--- src/rtl/msk_mixcol32_pkg.sv ---
// Shared definitions for the masked MixColumns column stage: GF constant,
// share/bit layout helper and column-mode encoding.
package msk_mixcol32_pkg;

  localparam int unsigned ROWS = 4;
  localparam logic [7:0] GF_POLY = 8'h1B;

  typedef enum logic [1:0] {
    MODE_MC     = 2'd0,
    MODE_IMC    = 2'd1,
    MODE_BYPASS = 2'd2
  } mode_e;

  // Bit i of share j within a masked byte sits at i*d+j.
  function automatic int unsigned share_idx(input int unsigned bit_i,
                                            input int unsigned share,
                                            input int unsigned d);
    return bit_i * d + share;
  endfunction

  function automatic logic [7:0] xtime(input logic [7:0] b);
    return {b[6:0], 1'b0} ^ (b[7] ? GF_POLY : 8'h00);
  endfunction

  function automatic mode_e mode_sel(input logic inv, input logic bypass);
    if (bypass) return MODE_BYPASS;
    if (inv) return MODE_IMC;
    return MODE_MC;
  endfunction

endpackage

--- src/rtl/msk_gf_cmul8.sv ---
// Share-wise GF(2^8) constant multiples of one masked byte; each share is
// processed on its own so no share ever mixes with another.
module msk_gf_cmul8
  import msk_mixcol32_pkg::*;
#(
  parameter int unsigned D = 2
) (
  input  logic [8*D-1:0] a,
  output logic [8*D-1:0] x2,
  output logic [8*D-1:0] x3,
  output logic [8*D-1:0] x9,
  output logic [8*D-1:0] xb,
  output logic [8*D-1:0] xd,
  output logic [8*D-1:0] xe
);

  for (genvar j = 0; j < D; j++) begin : g_share
    logic [7:0] s;
    logic [7:0] m2;
    logic [7:0] m4;
    logic [7:0] m8;

    for (genvar i = 0; i < 8; i++) begin : g_unpack
      assign s[i] = a[share_idx(i, j, D)];
    end

    assign m2 = xtime(s);
    assign m4 = xtime(m2);
    assign m8 = xtime(m4);

    for (genvar i = 0; i < 8; i++) begin : g_pack
      assign x2[share_idx(i, j, D)] = m2[i];
      assign x3[share_idx(i, j, D)] = m2[i] ^ s[i];
      assign x9[share_idx(i, j, D)] = m8[i] ^ s[i];
      assign xb[share_idx(i, j, D)] = m8[i] ^ m2[i] ^ s[i];
      assign xd[share_idx(i, j, D)] = m8[i] ^ m4[i] ^ s[i];
      assign xe[share_idx(i, j, D)] = m8[i] ^ m4[i] ^ m2[i];
    end
  end

endmodule

--- src/rtl/msk_mixcol32.sv ---
// Masked AES column stage: MixColumns / InvMixColumns / bypass on one masked
// column per transfer, one registered stage with a column-index tag.
module msk_mixcol32
  import msk_mixcol32_pkg::*;
#(
  parameter int unsigned D = 2
) (
  input  logic            clk,
  input  logic            rst,
  input  logic            in_valid,
  output logic            in_ready,
  input  logic [32*D-1:0] in_col,
  input  logic            in_inv,
  input  logic            in_bypass,
  input  logic            in_clear,
  output logic            out_valid,
  input  logic            out_ready,
  output logic [32*D-1:0] out_col,
  output logic [1:0]      out_idx,
  output logic            out_last
);

  localparam int unsigned BYTE_W = 8 * D;
  localparam int unsigned COL_W  = 32 * D;

  logic [BYTE_W-1:0] a   [ROWS];
  logic [BYTE_W-1:0] x2  [ROWS];
  logic [BYTE_W-1:0] x3  [ROWS];
  logic [BYTE_W-1:0] x9  [ROWS];
  logic [BYTE_W-1:0] xb  [ROWS];
  logic [BYTE_W-1:0] xd  [ROWS];
  logic [BYTE_W-1:0] xe  [ROWS];
  logic [BYTE_W-1:0] mc  [ROWS];
  logic [BYTE_W-1:0] imc [ROWS];
  logic [COL_W-1:0]  res;
  logic [1:0]        cnt;
  logic [1:0]        idx_next;
  logic              accept;
  mode_e             mode;

  for (genvar k = 0; k < ROWS; k++) begin : g_row
    assign a[k] = in_col[k*BYTE_W +: BYTE_W];
    msk_gf_cmul8 #(.D(D)) u_cmul (
      .a  (a[k]),
      .x2 (x2[k]),
      .x3 (x3[k]),
      .x9 (x9[k]),
      .xb (xb[k]),
      .xd (xd[k]),
      .xe (xe[k])
    );
  end

  // Plain XOR of sharings keeps every share independent (layout is shared).
  always_comb begin
    mc[0]  = x2[0] ^ x3[1] ^ a[2]  ^ a[3];
    mc[1]  = a[0]  ^ x2[1] ^ x3[2] ^ a[3];
    mc[2]  = a[0]  ^ a[1]  ^ x2[2] ^ x3[3];
    mc[3]  = x3[0] ^ a[1]  ^ a[2]  ^ x2[3];
    imc[0] = xe[0] ^ xb[1] ^ xd[2] ^ x9[3];
    imc[1] = x9[0] ^ xe[1] ^ xb[2] ^ xd[3];
    imc[2] = xd[0] ^ x9[1] ^ xe[2] ^ xb[3];
    imc[3] = xb[0] ^ xd[1] ^ x9[2] ^ xe[3];
    mode   = mode_sel(in_inv, in_bypass);
    res    = in_col;
    case (mode)
      MODE_MC:  res = {mc[3], mc[2], mc[1], mc[0]};
      MODE_IMC: res = {imc[3], imc[2], imc[1], imc[0]};
      default:  res = in_col;
    endcase
  end

  assign in_ready = !out_valid || out_ready;
  assign accept   = in_valid && in_ready;
  assign idx_next = in_clear ? 2'd0 : cnt;

  always_ff @(posedge clk) begin
    if (rst) begin
      out_valid <= 1'b0;
      out_col   <= '0;
      out_idx   <= 2'd0;
      out_last  <= 1'b0;
      cnt       <= 2'd0;
    end else if (accept) begin
      out_valid <= 1'b1;
      out_col   <= res;
      out_idx   <= idx_next;
      out_last  <= (idx_next == 2'd3);
      cnt       <= in_clear ? 2'd1 : cnt + 2'd1;
    end else begin
      if (in_clear) cnt <= 2'd0;
      if (out_ready) out_valid <= 1'b0;
    end
  end

endmodule
--- config.mk ---
export PLATFORM = asap7
export DESIGN_NAME = msk_mixcol32
export DESIGN_NICKNAME = d
export VERILOG_FILES = /design/src/rtl/msk_mixcol32_pkg.sv /design/src/rtl/msk_gf_cmul8.sv /design/src/rtl/msk_mixcol32.sv
export SDC_FILE = /design/constraint.sdc
export NUM_CORES = 1
export LEC_CHECK = 0
export BUFFER_PORTS_ARGS = -buffer_cell BUFx4_ASAP7_75t_R
export CAP_MARGIN = 20
export CORE_AREA = 3 3 22.5 22.7
export CORNER = BC
export DETAILED_ROUTE_END_ITERATION = 12
export DIE_AREA = 0 0 25.5 25.7
export PLACE_DENSITY_LB_ADDON = 0.3
export SKIP_CTS_REPAIR_TIMING = 1
export SLEW_MARGIN = 40
export SYNTH_ARGS = -nofsm -noshare
export SYNTH_HDL_FRONTEND = slang
export SYNTH_SLANG_ARGS = --single-unit
--- constraint.sdc ---
# times in ps, capacitances in fF
create_clock -name clk -period 270 [get_ports clk]
set_clock_uncertainty 10 [all_clocks]
set_input_delay 27 -clock clk [delete_from_list [all_inputs] [get_ports clk]]
set_output_delay 27 -clock clk [all_outputs]
set_load 2 [all_outputs]
==> reports/summary.txt <==
placed cell count: 1249
Worst Hold Path EP: out_col[17]
clock buffer count from CTS: 9
Total GRT Usage: 7.06%
first-iteration detailed-routing DRC count: 263
DRC: 0
Crit Reg-Reg Endpoint: out_col[63]
via count: 9663
sequential area share after synthesis: 13.6%
clock sinks: 70
worst path bufs/invs: 1
R2R Path Start: out_valid
combinational power share: 74.6%
core area: 378 um2
share of post-route cells with drive strength above 1: 70.2%
total of max-cap violations: 0
RSZ-0062 raised after global routing: false
Synth area leaders: XNOR2x2, DFFHQNx1, XOR2x2
RePlAce Congestion: 0.594
critical path peak fanout: 30
Cells after Synth: 1030
worst r2r path cells: 6
M4 Track Usage GR: 2.64%
worst hold path type: in -> reg
Remaining Overflow, GRT: 0
Post-synth top flop: DFFHQNx1
Worst EP required: 309 ps
die area: 655 um2
clock latency on the worst-skew pair: 50 ps
Slew HR: 67.0%
Die W: 25.5 um
antenna cells: 0
PD cells: 18500 mW/mm2
status: finished clean
final-report hold violation count: 0
fin nets: 1195
H-tree levels: 3
Reg2Reg Setup Slack: 55 ps
Clock Path Buffers: 2
syn nets: 1101
root buffer cell: BUFx4
area delta synth->final: 10.4%
family with the most delay on the worst path: compound AO/OA/AOI/OAI gates
setup ws final: 54.8 ps
FFs w/ async S/R, synth: 0%
Leak: 128 nW
DR WL M4: 445 um
Sw Pwr: 0.975 mW
area share of the largest cell type after synthesis: 50.5%
M3 WL: 1600 um
first-pass GRT wire length: 5580 um
Port Buf Inserts: 139
largest net degree at the start of global routing: 41
M2 usage: 17.9%
kind of start point of the critical path: flop
Setup Crit Path Kind: reg -> reg
# setup viols final: 0
P_int: 2.08 mW
Avg Cell Area, Syn: 0.146 um2
crit-path max cell delay: 40 ps
most frequent cell after synthesis: XNOR2x2
FP Rows: 72
final cell count without fillers: 1273
Mapped Area: 150 um2
Synth area leader: XNOR2x2
hold path depth: 4
Reg power frac: 15.0%
Post-synth top cells: XNOR2x2, INVx1, DFFHQNx1, AO21x1, OA211x2
max-slew violations: 0
drt wl/cell: 3.12 um
Setup TNS: 0 ps
YS warnings: 1
Initial Utilization: 39.7%
Vert. Die Dim: 25.7 um
Data arrival, critical path: 254 ps
vias in the first global route: 8153
Worst Setup End Kind: flop
Peak VDD IR: 3.88 mV
Clk pin slew, worst setup/hold paths: 18 ps
Post-Route WL: 3970 um
Sw Ratio: 31.9%
Least-Margin Pin Slew: 105 ps
Cell variety after synth: 26
Final ANT Viol Nets: 0
clock power share: 10.4%
dpl ws: 11.2 ps
worst hold start: in_col[17]
placed wire-length estimate: 3150 um
crit-path cells: OR2x2 > NAND2x1 > BUFx6f > AO221x1 > AO21x1 > OA211x2
crit share post-route: 79.7%
Crit-path slowest cell: DFFHQNx1
crit path time final: 215 ps
FMAX: 4650 MHz
M2 wire length: 1720 um
1st-pass router iterations: 4
M3 Usage GRT: 11.6%
GRT busiest layer: M2
drt via density: 7.59
boundary pin count: 140
CTS tree: built
post-synthesis sequential element count: 70
area by class of cell:
| cell class | instances | area, um2 |
|---|---|---|
| Tap cell | 144 | 4.20 |
| Clock buffer | 12 | 1.55 |
| Multi-Input combinational cell | 794 | 118 |
| Clock inverter | 4 | 0.321 |
| Fill cell | 1803 | 212 |
| Inverter | 74 | 3.24 |
| Sequential cell | 70 | 20.4 |
| Timing Repair Buffer | 175 | 17.5 |
cell families after synthesis:
group / after synthesis / share of synthesized area (%)
XOR/XNOR: 578 / 62.3
AO/OA/AOI/OAI: 200 / 15.5
AND/OR/NAND/NOR: 16 / 1.00
flip-flops: 70 / 13.6
buffers and inverters: 166 / 7.52
layout by cell type, fill, tap and decap left out, types with 3 or more instances in the layout:
master    count
BUFx4       148
OA21x2        6
XNOR2x2     472
DFFHQNx1     70
BUFx3        23
INVx3         3
OA211x2      63
NOR2x1        3
BUFx2         9
XNOR2x1      48
INVx1        74
XOR2x2       55
BUFx6f        5
AO221x1      60
NAND2x1       3
AO21x1       64
XOR2x1        3
AND2x2        4
per-layer routing:
| metal | share of wire (%) | vias to the layer above |
|---|---|---|
| M1 | - | 3442 |
| M2 | 43 | 5528 |
| M3 | 40 | 589 |
| M4 | 11 | 104 |
| M5 | 5.1 | 0 |
| M6 | 0 | 0 |
| M7 | 0 | - |
sequential cells by signal (all words and copies together) (netlist names):
| name | cells |
|---|---|
| out_valid | 1 |
| out_last | 1 |
| out_idx | 2 |
| out_col | 64 |
| cnt | 2 |
through the flow:
stage,power (mW),util (%),hold slack (ps),area (um2)
after floorplan,2.50,-,18.7,150
after global placement,2.74,43.1,30.3,163
after detailed placement,2.75,43.1,31.0,163
after CTS,3.06,43.6,-24.3,165
after global routing,3.15,43.8,3.29,165
final,3.05,43.8,8.29,165
worst max-delay path by stage:
| stage | slack, ps | from | cells after the start | endpoint |
|---|---|---|---|---|
| after detailed placement | 11 | in_col[15] | 9 | out_col[9] |
| after global routing | 51 | out_valid | 6 | out_col[47] |
| after floorplan | 29 | in_col[38] | 9 | out_col[44] |
| after global placement | 12 | in_col[14] | 9 | out_col[44] |
| after CTS | 65 | out_valid | 6 | out_col[18] |
| final | 55 | out_valid | 6 | out_col[63] |
power by group through the flow:
stage	sequential [mW]	combinational, mW	clock [mW]
2_1_floorplan	0.471	2.03	0
3_5_place_dp	0.472	2.28	0
6_report	0.457	2.28	0.318
3_3_place_gp	0.472	2.27	0
5_1_grt	0.459	2.35	0.336
4_1_cts	0.458	2.28	0.323
worst reg2reg max path, stage by stage, from the launching register on:
cell and delay, ps:
DFFHQNx1 40, OR2x2 21, NAND2x1 23, BUFx6f 27
AO221x1 49, AO21x1 19, OA211x2 26
(Power assumes the default switching activity.)
